<file path="src/rtl/fetch_sequencer_pkg.sv">
// Shared definitions for the instruction fetch front end: the state encoding,
// the data widths, the word size and the default PC vectors.
package fetch_sequencer_pkg;

    localparam int unsigned XLEN       = 32;
    localparam int unsigned WORD_BYTES = 4;

    localparam logic [XLEN-1:0] DEFAULT_RESET_VECTOR = 32'h0000_0000;
    localparam logic [XLEN-1:0] DEFAULT_EXC_VECTOR   = 32'h0000_0080;

    // IDLE: load the request address from the PC
    // FETCH: memory request outstanding
    // VALID: instruction is waiting for decode
    typedef enum logic [1:0] {
        ST_IDLE  = 2'd0,
        ST_FETCH = 2'd1,
        ST_VALID = 2'd2
    } fetch_state_t;

    // Low address bits that must be zero for a word-aligned target.
    function automatic logic is_misaligned(input logic [XLEN-1:0] addr);
        return (addr[1:0] != 2'b00);
    endfunction

endpackage

</file>
<file path="src/rtl/fetch_sequencer_next_pc_sel.sv">
// Next-PC priority mux. Priority order: exception vector, then the exception
// vector for a misaligned redirect, then the redirect target, then seq_base+4.
// Ports:
//   exc_valid, redir_valid, redir_target - redirect request from execute
//   seq_base                             - address the sequential PC follows from
//   target_c                             - selected next address (combinational)
//   redirect_c                           - a redirect event is present this cycle
//   misalign_c                           - redirect target was not word aligned
module fetch_sequencer_next_pc_sel
    import fetch_sequencer_pkg::*;
#(
    parameter logic [XLEN-1:0] EXC_VECTOR = DEFAULT_EXC_VECTOR
) (
    input  logic            exc_valid,
    input  logic            redir_valid,
    input  logic [XLEN-1:0] redir_target,
    input  logic [XLEN-1:0] seq_base,
    output logic [XLEN-1:0] target_c,
    output logic            redirect_c,
    output logic            misalign_c
);

    // A misalignment only counts when no exception takes priority.
    always_comb begin
        target_c   = seq_base + XLEN'(WORD_BYTES);
        redirect_c = exc_valid | redir_valid;
        misalign_c = 1'b0;
        if (exc_valid) begin
            target_c = EXC_VECTOR;
        end else if (redir_valid && is_misaligned(redir_target)) begin
            target_c   = EXC_VECTOR;
            misalign_c = 1'b1;
        end else if (redir_valid) begin
            target_c = redir_target;
        end
    end

endmodule

</file>
<file path="src/rtl/fetch_sequencer.sv">
// Instruction fetch sequencer. Owns the PC, issues word requests to
// instruction memory (req/ack) and hands fetched words to decode (valid/ready).
// Redirects and exceptions retarget the PC; a fetch that is outstanding when
// a redirect arrives completes and is then discarded.
// Ports:
//   clk, rst                    - clock, synchronous active-low reset
//   imem_req/addr/ack/rdata     - instruction memory request channel
//   instr_valid/ready/instr/pc  - instruction channel to decode
//   redir_valid/target          - branch taken or jump
//   exc_valid                   - exception, overrides redir_valid
//   misalign_err                - one-cycle pulse for a misaligned redirect
module fetch_sequencer
    import fetch_sequencer_pkg::*;
#(
    parameter logic [XLEN-1:0] RESET_VECTOR = DEFAULT_RESET_VECTOR,
    parameter logic [XLEN-1:0] EXC_VECTOR   = DEFAULT_EXC_VECTOR
) (
    input  logic            clk,
    input  logic            rst,
    output logic            imem_req,
    output logic [XLEN-1:0] imem_addr,
    input  logic            imem_ack,
    input  logic [XLEN-1:0] imem_rdata,
    output logic            instr_valid,
    input  logic            instr_ready,
    output logic [XLEN-1:0] instr,
    output logic [XLEN-1:0] instr_pc,
    input  logic            redir_valid,
    input  logic [XLEN-1:0] redir_target,
    input  logic            exc_valid,
    output logic            misalign_err
);

    fetch_state_t    state;
    logic [XLEN-1:0] pc;
    logic            flush_pend;

    logic [XLEN-1:0] target_c;
    logic            redirect_c;
    logic            misalign_c;

    // The sequential successor is always taken from the request address, so
    // a clean ack advances to imem_addr+4 and wraps naturally at 2^32.
    fetch_sequencer_next_pc_sel #(
        .EXC_VECTOR (EXC_VECTOR)
    ) u_next_pc_sel (
        .exc_valid    (exc_valid),
        .redir_valid  (redir_valid),
        .redir_target (redir_target),
        .seq_base     (imem_addr),
        .target_c     (target_c),
        .redirect_c   (redirect_c),
        .misalign_c   (misalign_c)
    );

    // Handshake outputs are pure decodes of the state register.
    assign imem_req    = (state == ST_FETCH);
    assign instr_valid = (state == ST_VALID);

    // Fetch control, PC and output registers.
    always_ff @(posedge clk) begin
        if (!rst) begin
            state        <= ST_IDLE;
            pc           <= RESET_VECTOR;
            imem_addr    <= '0;
            flush_pend   <= 1'b0;
            instr        <= '0;
            instr_pc     <= '0;
            misalign_err <= 1'b0;
        end else begin
            misalign_err <= misalign_c;
            unique case (state)
                ST_IDLE: begin
                    if (redirect_c) begin
                        pc        <= target_c;
                        imem_addr <= target_c;
                    end else begin
                        imem_addr <= pc;
                    end
                    state <= ST_FETCH;
                end

                ST_FETCH: begin
                    if (!imem_ack) begin
                        // The request address is held until ack; remember
                        // that the returning word is stale.
                        if (redirect_c) begin
                            pc         <= target_c;
                            flush_pend <= 1'b1;
                        end
                    end else if (flush_pend || redirect_c) begin
                        // Drop the word and reissue at the current target.
                        flush_pend <= 1'b0;
                        if (redirect_c) begin
                            pc        <= target_c;
                            imem_addr <= target_c;
                        end else begin
                            imem_addr <= pc;
                        end
                    end else begin
                        instr    <= imem_rdata;
                        instr_pc <= imem_addr;
                        pc       <= target_c;
                        state    <= ST_VALID;
                    end
                end

                ST_VALID: begin
                    // A redirect wins over a simultaneous instr_ready.
                    if (redirect_c) begin
                        pc        <= target_c;
                        imem_addr <= target_c;
                        state     <= ST_FETCH;
                    end else if (instr_ready) begin
                        imem_addr <= pc;
                        state     <= ST_FETCH;
                    end
                end

                default: begin
                    state <= ST_IDLE;
                end
            endcase
        end
    end

endmodule

</file>
<file path="config.mk">
export PLATFORM = asap7
export DESIGN_NAME = fetch_sequencer
export DESIGN_NICKNAME = d
export VERILOG_FILES = /design/src/rtl/fetch_sequencer_pkg.sv /design/src/rtl/fetch_sequencer_next_pc_sel.sv /design/src/rtl/fetch_sequencer.sv
export SDC_FILE = /design/constraint.sdc
export NUM_CORES = 1
export LEC_CHECK = 0
export ABC_CLOCK_PERIOD_IN_PS = 626
export BUFFER_PORTS_ARGS = -buffer_cell BUFx4_ASAP7_75t_R
export CAP_MARGIN = 10
export CELL_PAD_IN_SITES_DETAIL_PLACEMENT = 0
export CELL_PAD_IN_SITES_GLOBAL_PLACEMENT = 1
export CORE_AREA = 1 1 21.1 21.3
export CORNER = WC
export DETAILED_ROUTE_END_ITERATION = 12
export DIE_AREA = 0 0 22.1 22.3
export HOLD_SLACK_MARGIN = 12.0
export PLACE_DENSITY = 0.68
export SETUP_SLACK_MARGIN = 40.0
export SYNTH_ARGS = -nofsm -noshare
export SYNTH_HDL_FRONTEND = slang
export SYNTH_HIERARCHICAL = 1
export SYNTH_MINIMUM_KEEP_SIZE = 0
export SYNTH_SLANG_ARGS = --single-unit
</file>
<file path="constraint.sdc">
# times in ps, capacitances in fF
create_clock -name clk -period 626 [get_ports clk]
set_clock_uncertainty 20 [all_clocks]
set_input_delay 31.3 -clock clk [delete_from_list [all_inputs] [get_ports clk]]
set_output_delay 31.3 -clock clk [all_outputs]
set_load 2 [all_outputs]
</file>
==> flow_summary_export.csv, run 1 <==
group,metric,value,unit
cts,clock_latency,128,ps
grt,grt_pass1_wl,4270,um
floorplanning,die_x,22.1,um
critical_path,rr_worst_depth,8,
sta,relSlewSlack,19.0,%
yosys,syn_inst,952,
yosys,syn-cell-area,116,um2
yosys,synth_top_area_cell,"DFFHQNx1",
critical_path,critical_path.max_fanout,7,
yosys,synthFlopType,"DFFHQNx1",
sta,finalSetupTns,0,ps
place,io_buffers,168,
critical_path,rrSetupSlack,58,ps
sta,tightest_slew,259,ps
drt,drc,0,
yosys,yosysSeqAreaShare,33.3,%
cts,cts_tree,"built",
drt,drt_iter0_drc,184,
critical_path,crit_path_frequent_cell,"AND4x1",
grt,grt_max_degree,99,
yosys,ys_ff_latch,132,
power,p_leak,1870,nW
sta,grt_setup_unrepaired,"no",
place,place_area,121,um2
cells_and_area,syn_to_final_growth,17.4,%
yosys,synth.avg_cell_area,0.122,um2
yosys,synth-async-reset-ratio,0,%
critical_path,critPathBufInv,1,
yosys,yosys.cell_types.count,35,
sta,max_freq,1760,MHz
cts,htree_num_levels,4,
drt,avgViaCountPerCell,6.84,
sta,period_minus_slack,568,ps
cts,path_clk_slew,23,ps
critical_path,timing.rr.start,"imem_addr[20]",
floorplanning,coreArea,400,um2
floorplanning,die_y,22.3,um
critical_path,cp.arrival,664,ps
critical_path,critPathCapture,"imem_addr[31]",
cts,clock-sinks,132,
grt,grt_pass1_vias,7592,
yosys,ys_top_cells_by_area,"DFFHQNx1 (33%), OA211x2 (14%), BUFx2 (10%)",
power,vdd_ir_drop_max,1.62,mV
critical_path,crit_chain,"INVx1, AND4x1, AND4x1, AND5x1, AOI211x1, OR2x2, AO221x1, OA211x2",
yosys,syn_nets,1022,
drt,wl,2840,um
yosys,synth_common_cells,"BUFx2 (160), OA211x2 (142), DFFHQNx1 (132), INVx1 (109), NAND2x1 (108)",
drt,wl_per_cell,2.29,um
cells_and_area,n_antenna_cell,0,
critical_path,crit_path_end_kind,"flop",
sta,setup_viol,0,
cts,cts_made_buffers,17,
critical_path,start_kind,"flop",
floorplanning,rows,74,
cts,clk_path_buf_depth,2,
floorplanning,start_util,28.9,%
yosys,synth.top_cell.area_share,33.3,%
sta,hold_viol,0,
place,hpwlAfterDp,1950,um
sta,drv_slew,0,
grt,overflow,0,
hold_path,hp-class,"input port to flop",
floorplanning,pin_count,169,
yosys,yosysMostFrequentCell,"BUFx2",
floorplanning,dieArea,493,um2
critical_path,startpoint,"imem_addr[20]",
critical_path,slowest_stage,"AND4x1",
power,cellPowerDensity,4010,nW/um2
critical_path,critical_path_class,"flop to flop",
cells_and_area,drive_gt1_share,59.2,%
drt,num_vias,8471,
critical_path,cp_slowest_stage_delay,87,ps
place,gp_congestion,0.546,
critical_path,worst-path-stages,8,
cts,cts_root_buf,"BUFx4",
run,cap_violations,0,
critical_path,cp.required,722,ps
cells_and_area,fin_area,136,um2
critical_path,reg2reg_to,"imem_addr[31]",
grt,grtUsageTotal,6.92,%
cells_and_area,nNetsFinal,1147,
critical_path,crit_family,"simple AND/OR/NAND/NOR gates",
yosys,ys_warn_count,33,
sta,fin_crit_sh,90.8,%
drt,first_pass_iters,6,
status,status,"complete, no violations",
drt,ant_nets,0,
-- cells by family (layout without fill, tap and decap cells) --
| kind of cell | after synthesis | after routing | share of synthesized area, % |
|---|---|---|---|
| AO/OA/AOI/OAI | 226 | 226 | 23.5 |
| XOR/XNOR | 17 | 17 | 2.37 |
| buffers and inverters | 322 | 460 | 20.2 |
| flip-flops | 132 | 132 | 33.3 |
| AND/OR/NAND/NOR | 255 | 255 | 20.8 |
-- worst reg2reg max path: cells and delay by family, from the launching register on --
family	cells	stage delay (ps)
and+or+nand+nor	4	286
AOI/OAI and AO/OA	3	118
DFF	1	84
buffers and inverters	1	50
-- area by class of cell --
cell class | count | area (um2)
sequential | 132 | 38.5
timing repair buffer | 317 | 28.5
fill | 1846 | 264
tap | 148 | 4.32
multi-input combinational | 498 | 53.9
clock inverter | 9 | 0.758
clock buffer | 23 | 4.71
inverter | 111 | 5.06
-- what timing repair did --
action / CTS / global route
setup buffers: 0 / 3
endpoints found under the hold margin: 63 / 16
pin swaps: 0 / 1
hold buffers: 106 / 16
resized for setup: 1 / 5
setup endpoints to repair: 2 / 5
-- report_power, final --
part | internal [mW] | switching, mW | total [mW] | leakage, nW
Combinational | 0.0612 | 0.0488 | 0.111 | 1410
Clock | 0.129 | 0.0854 | 0.214 | 109
Sequential | 0.212 | 0.00693 | 0.219 | 352
Total | 0.402 | 0.141 | 0.545 | 1870
-- layer usage --
layer / GRT usage [%] / wire length, um / vias up
M1: - / - / 3345
M2: 16.1 / 1150 / 4580
M3: 13.1 / 1330 / 457
M4: 2.99 / 289 / 89
M5: 1.64 / 72 / 0
M6: 0 / 0 / 0
M7: 0 / 0 / -
-- how the worst min path moves through the flow --
stage                           startpoint  slack (ps)   endpoint  cells past startpoint
after floorplan                        rst          56   state[1]                      2
after global placement         instr_ready          92   state[1]                      4
after detailed placement       instr_ready          92   state[1]                      4
after CTS                 redir_target[29]          12     pc[29]                      4
after global routing        imem_rdata[14]          11  instr[14]                      5
final                     redir_target[26]          19     pc[26]                      5
-- flip-flops by register name, indices dropped and copies added, names as in the netlist --
name,count
imem_addr,32
misalign_err,1
instr,32
state,2
instr_pc,32
flush_pend,1
pc,32
-- stage by stage --
step	setup slack, ps	instances	util (%)	power, mW	hold slack, ps
after global placement	55.5	1081	30.3	0.327	91.6
after detailed placement	47.9	1081	30.3	0.327	92.1
after global routing	41.2	1238	33.9	0.561	11.0
after floorplan	44.4	952	-	0.309	55.8
after CTS	42.7	1219	33.6	0.547	12.4
final	57.7	1238	33.9	0.545	18.8
-- cells in the final DEF (no fill, tap or decap), types with 7 or more instances in the layout --
cell	count
DFFHQNx1	132
NAND2x1	108
AO221x1	32
BUFx4	169
OA21x2	31
AND4x1	14
AND5x1	10
AND3x1	11
NOR2x1	7
OR2x2	71
OA211x2	142
AND4x2	8
BUFx10	17
INVx3	7
BUFx2	140
INVx2	9
INVx1	100
AND2x2	10
XOR2x2	10
No activity file was read; power rests on OpenSTA's default activity.
==> run 2: changes to the inputs <==
--- a/config.mk
+++ b/config.mk
@@ -7,16 +7,16 @@
 export LEC_CHECK = 0
 export ABC_CLOCK_PERIOD_IN_PS = 626
 export BUFFER_PORTS_ARGS = -buffer_cell BUFx4_ASAP7_75t_R
-export CAP_MARGIN = 10
 export CELL_PAD_IN_SITES_DETAIL_PLACEMENT = 0
 export CELL_PAD_IN_SITES_GLOBAL_PLACEMENT = 1
-export CORE_AREA = 1 1 21.1 21.3
+export CORE_AREA = 1 1 20.8 21
 export CORNER = WC
 export DETAILED_ROUTE_END_ITERATION = 12
-export DIE_AREA = 0 0 22.1 22.3
+export DIE_AREA = 0 0 21.8 22
 export HOLD_SLACK_MARGIN = 12.0
-export PLACE_DENSITY = 0.68
+export PLACE_DENSITY = 0.69
 export SETUP_SLACK_MARGIN = 40.0
+export SLEW_MARGIN = 0
 export SYNTH_ARGS = -nofsm -noshare
 export SYNTH_HDL_FRONTEND = slang
 export SYNTH_HIERARCHICAL = 1
==> run 2 against run 1 <==
Net effect:
- wire length is 2.0% lower
- sequential power about the same
- clock power is 9% higher
- largest power group is now clock
- combinational power is essentially flat
- non-clock buffer count shrank 11
- first-iteration DRC count increased by 65%
- sequential share of layout area is 0.11 points higher
- worst hold slack worse by 0.65 ps
- register-to-register slack worse by 3 ps
- global-route usage is 0.11 points higher
- critical endpoint is now imem_addr[27]
- maximum frequency fell by 0.48%
- critical path type unchanged
- sequential cell count unchanged
==> flow_summary_export.csv, run 2 (synthesis results as in run 1) <==
group,metric,value,unit
sta,finalSetupTns,0,ps
run,cap_violations,0,
hold_path,worstHoldPathCells,5,
sta,setup_viol,0,
grt,overflow,0,
critical_path,critical_path.max_fanout,18,
drt,first_pass_iters,4,
sta,fin_crit_sh,91.2,%
critical_path,rrSetupSlack,55,ps
place,io_buffers,168,
power,vdd_ir_drop_max,1.99,mV
cts,path_clk_slew,24,ps
floorplanning,die_x,21.8,um
floorplanning,start_util,29.7,%
cells_and_area,final_cell_mix,"BUFx4 (169), OA211x2 (142), BUFx2 (134)",
critical_path,timing.rr.start,"imem_addr[2]",
cts,cts_made_buffers,17,
cts,clock_latency,127,ps
sta,relSlewSlack,20.2,%
floorplanning,pin_count,169,
cts,clk_path_buf_depth,2,
critical_path,critical_path_class,"flop to flop",
floorplanning,die_y,22,um
critical_path,start_kind,"flop",
sta,period_minus_slack,571,ps
cells_and_area,n_antenna_cell,0,
critical_path,slowest_stage,"DFFHQNx1",
floorplanning,coreArea,390,um2
critical_path,cp.arrival,665,ps
hold_path,whs_endpoint,"instr[31]",
cells_and_area,final_util,34.7,%
grt,grtUsageTotal,7.03,%
cts,cts_root_buf,"BUFx4",
cells_and_area,drive_gt1_share,58.6,%
place,gp_congestion,0.554,
sta,drv_slew,0,
cells_and_area,final_common_cell,"BUFx4",
power,cellPowerDensity,4160,nW/um2
critical_path,crit_family,"simple AND/OR/NAND/NOR gates",
cells_and_area,nNetsFinal,1136,
critical_path,cp.required,720,ps
grt,grt_pass1_wl,4250,um
cts,htree_num_levels,4,
power,p_leak,1870,nW
critical_path,reg2reg_to,"imem_addr[27]",
drt,drc,0,
sta,tightest_slew,255,ps
hold_path,hp-start,"imem_rdata[31]",
sta,hold_viol,0,
drt,ant_nets,0,
sta,max_freq,1750,MHz
drt,num_vias,8580,
critical_path,cp_slowest_stage_delay,90,ps
critical_path,crit_chain,"INVx2, AND4x1, BUFx5, AND4x2, AND5x1, AOI211x1, OR2x2, AO221x1, OA211x2",
hold_path,hp-class,"input port to flop",
cells_and_area,syn_to_final_growth,16.9,%
status,status,"complete, no violations",
grt,grt_pass1_vias,7746,
floorplanning,rows,73,
floorplanning,dieArea,480,um2
critical_path,critPathBufInv,2,
grt,grt_max_degree,101,
cts,clock-sinks,132,
drt,wl,2780,um
critical_path,crit_path_end_kind,"flop",
cts,cts_tree,"built",
drt,drt_iter0_drc,304,
drt,avgViaCountPerCell,7.00,
sta,grt_setup_unrepaired,"yes",
drt,wl_per_cell,2.27,um
place,hpwlAfterDp,1860,um
critical_path,rr_worst_depth,9,
[run 2: timing repair]
item                       CTS  global route
setup endpoints to repair    1             2
hold endpoints to repair    64             0
hold buffers               110             0
setup buffers                0             2
pin swaps                    0             1
gates resized for setup      1             1
[run 2: area by class of cell]
cell class                      instances  area (um2)
Clock buffer                           29        5.82
Clock inverter                          3       0.219
Fill cell                            1828         254
Inverter                              111        5.04
Multi-Input combinational cell        498        53.9
Sequential cell                       132        38.5
Tap cell                              146        4.26
Timing Repair Buffer                  306        27.6
[run 2: power by group]
part	total [mW]	internal, mW	switching [mW]
combinational	0.110	0.0600	0.0482
sequential	0.220	0.212	0.00713
clock	0.233	0.152	0.0809
total	0.562	0.424	0.136
[run 2: through the flow]
step	std cells	hold WS [ps]	instance area, um2	setup WS (ps)	power [mW]
after CTS	1223	12.7	135	50.8	0.567
final	1225	18.2	135	55.0	0.562
after global routing	1225	12.2	135	39.1	0.580
after floorplan	952	55.8	116	44.4	0.309
after global placement	1081	92.8	121	53.8	0.327
after detailed placement	1081	92.4	121	48.4	0.327
[run 2: worst max-delay path by stage]
stage	from	end	slack, ps	cells after the start
3_5_place_dp	imem_addr[6]	imem_addr[31]	48	8
5_1_grt	imem_addr[5]	imem_addr[27]	39	9
3_3_place_gp	imem_addr[6]	imem_addr[27]	54	8
6_report	imem_addr[2]	imem_addr[27]	55	9
2_1_floorplan	imem_addr[5]	imem_addr[30]	44	11
4_1_cts	imem_addr[2]	imem_addr[27]	51	9
[run 2: routing by layer]
metal / share of wire (%) / vias to the layer above / global-route usage (%) / wire length (um)
M7: 0 / - / 0 / 0
M6: 0 / 0 / 0 / 0
M5: 2.9 / 2 / 1.75 / 80
M4: 8.5 / 94 / 2.25 / 235
M3: 47 / 507 / 13.6 / 1300
M2: 42 / 4654 / 16.6 / 1160
M1: - / 3323 / - / -
[run 2: worst min-delay path, cell delays in order]
cell,delay [ps]
BUFx2,19
BUFx4,30
BUFx2,24
OR2x2,24
OA211x2,32
==> run 3: changes to the inputs <==
--- a/config.mk
+++ b/config.mk
@@ -9,12 +9,12 @@
 export BUFFER_PORTS_ARGS = -buffer_cell BUFx4_ASAP7_75t_R
 export CELL_PAD_IN_SITES_DETAIL_PLACEMENT = 0
 export CELL_PAD_IN_SITES_GLOBAL_PLACEMENT = 1
-export CORE_AREA = 1 1 20.8 21
+export CORE_AREA = 1 1 17.4 17.6
 export CORNER = WC
 export DETAILED_ROUTE_END_ITERATION = 12
-export DIE_AREA = 0 0 21.8 22
+export DIE_AREA = 0 0 18.4 18.6
 export HOLD_SLACK_MARGIN = 12.0
-export PLACE_DENSITY = 0.69
+export PLACE_DENSITY = 0.9
 export SETUP_SLACK_MARGIN = 40.0
 export SLEW_MARGIN = 0
 export SYNTH_ARGS = -nofsm -noshare
==> run 3 against run 2 <==
Net effect:
- global-route usage grew 1.7 points
- die area shrank 29%
- critical path depth is the same
- critical path type unchanged
- largest cell class unchanged
==> flow_summary_export.csv, run 3 (synthesis results as in run 1) <==
group,metric,value,unit
status,status,"complete, no violations",
drt,avgViaCountPerCell,6.94,
critical_path,slowest_stage,"DFFHQNx1",
grt,use_m3,17.0,%
run,cap_violations,0,
cts,clock_latency,124,ps
place,placedCellCount,1055,
sta,relSlewSlack,15.8,%
grt,grtUsageTotal,8.77,%
cts,htree_num_levels,4,
cts,clk_path_buf_depth,2,
grt,grt_use_m2,20.8,%
critical_path,critical_path_class,"flop to flop",
cells_and_area,syn_to_final_growth,17.2,%
sta,finalSetupTns,0,ps
sta,max_freq,1750,MHz
drt,ant_nets,0,
hold_path,worstHoldPathCells,4,
floorplanning,rows,61,
cts,path_clk_slew,23,ps
floorplanning,die_y,18.6,um
grt,m4_usage,2.84,%
critical_path,rr_worst_depth,9,
sta,period_minus_slack,573,ps
cells_and_area,multi_input_area,53.9,um2
drt,wl_m4,284,um
cells_and_area,instances_no_fill,1198,
cells_and_area,n_antenna_cell,0,
drt,wl_m2,953,um
cts,cts_made_buffers,17,
cells_and_area,final_common_cell,"BUFx4",
critical_path,cp.arrival,663,ps
hold_path,hp-class,"input port to flop",
floorplanning,start_util,42.9,%
grt,grt_pass1_wl,3910,um
floorplanning,coreArea,269,um2
cells_and_area,final_util,50.3,%
drt,wl_per_cell,2.08,um
place,gp_congestion,0.540,
critical_path,critical_path.max_fanout,18,
sta,grt_setup_unrepaired,"no",
drt,wl,2490,um
cells_and_area,drive_gt1_share,58.6,%
sta,hold_viol,0,
place,pre_cts_slack,48.8,ps
grt,overflow,0,
critical_path,crit_chain,"INVx2, AND4x1, BUFx5, AND4x2, AND5x1, AOI211x1, OR2x2, AO221x1, OA211x2",
grt,grt_pass1_vias,7672,
sta,tightest_slew,269,ps
critical_path,cp.required,716,ps
critical_path,rrSetupSlack,53,ps
grt,grt_max_degree,102,
cts,cts_tree,"built",
floorplanning,die_x,18.4,um
floorplanning,pin_count,169,
power,cellPowerDensity,4280,nW/um2
sta,setup_viol,0,
power,vdd_ir_drop_max,2.29,mV
cells_and_area,nFillCells,1323,
sta,drv_slew,0,
cts,clock-sinks,132,
power,p_leak,1900,nW
grt,top_usage_layer,"M2",
cells_and_area,nNetsFinal,1134,
critical_path,start_kind,"flop",
drt,num_vias,8319,
cts,cts_root_buf,"BUFx4",
sta,fin_ws,53.2,ps
place,io_buffers,168,
critical_path,crit_path_end_kind,"flop",
drt,drc,0,
cells_and_area,seqCellArea,38.5,um2
critical_path,cp_slowest_stage_delay,89,ps
drt,dr_wl_m3,1170,um
place,hpwlAfterDp,1660,um
drt,first_pass_iters,4,
cells_and_area,final_cell_mix,"BUFx4 (169), OA211x2 (142), DFFHQNx1 (132)",
floorplanning,dieArea,342,um2
drt,drt_iter0_drc,272,
sta,fin_crit_sh,91.5,%
[run 3: area by class of cell]
type	instances	share of cell area, %
Multi-Input combinational cell	498	39.8
Sequential cell	132	28.4
Timing Repair Buffer	304	20.3
Clock buffer	24	4.30
Inverter	111	3.72
Tap cell	122	2.62
Clock inverter	7	0.860
[run 3: worst paths after layout]
kind / from / end
max: imem_addr[3] / imem_addr[31]
min: redir_target[2] / pc[2]
max reg2reg: imem_addr[3] / imem_addr[31]
min reg2reg: instr_pc[30] / instr_pc[30]
[run 3: what timing repair did]
action	in CTS	in global routing
gates resized for setup	1	4
setup buffers	0	4
hold buffers	106	2
pin swaps	0	1
endpoints found under the setup margin	1	3
hold endpoints to repair	62	2
[run 3: worst max-delay path, delay by kind of cell (launching register included)]
| family | cells | cell delay (ps) |
|---|---|---|
| simple gates | 4 | 245 |
| compound gates | 3 | 118 |
| flops | 1 | 89 |
| buf+inv | 2 | 82 |
[run 3: report_power, final]
group / leakage (nW) / internal, mW / total, mW / switching, mW
clock: 137 / 0.163 / 0.251 / 0.0881
combinational: 1410 / 0.0603 / 0.109 / 0.0473
sequential: 352 / 0.212 / 0.220 / 0.00709
total: 1900 / 0.435 / 0.580 / 0.142
[run 3: layer usage]
| metal | vias to the layer above | part of all wire, % |
|---|---|---|
| M4 | 97 | 11 |
| M5 | 0 | 3.1 |
| M2 | 4375 | 38 |
| M3 | 530 | 47 |
| M6 | 0 | 0 |
| M1 | 3317 | - |
| M7 | - | 0 |
[run 3: through the flow]
stage	instance area (um2)	power, mW	hold WS, ps
after detailed placement	120	0.325	91.4
after global routing	136	0.594	12.4
final	136	0.580	17.7
after floorplan	116	0.309	55.8
after global placement	120	0.325	91.5
after CTS	135	0.582	12.2
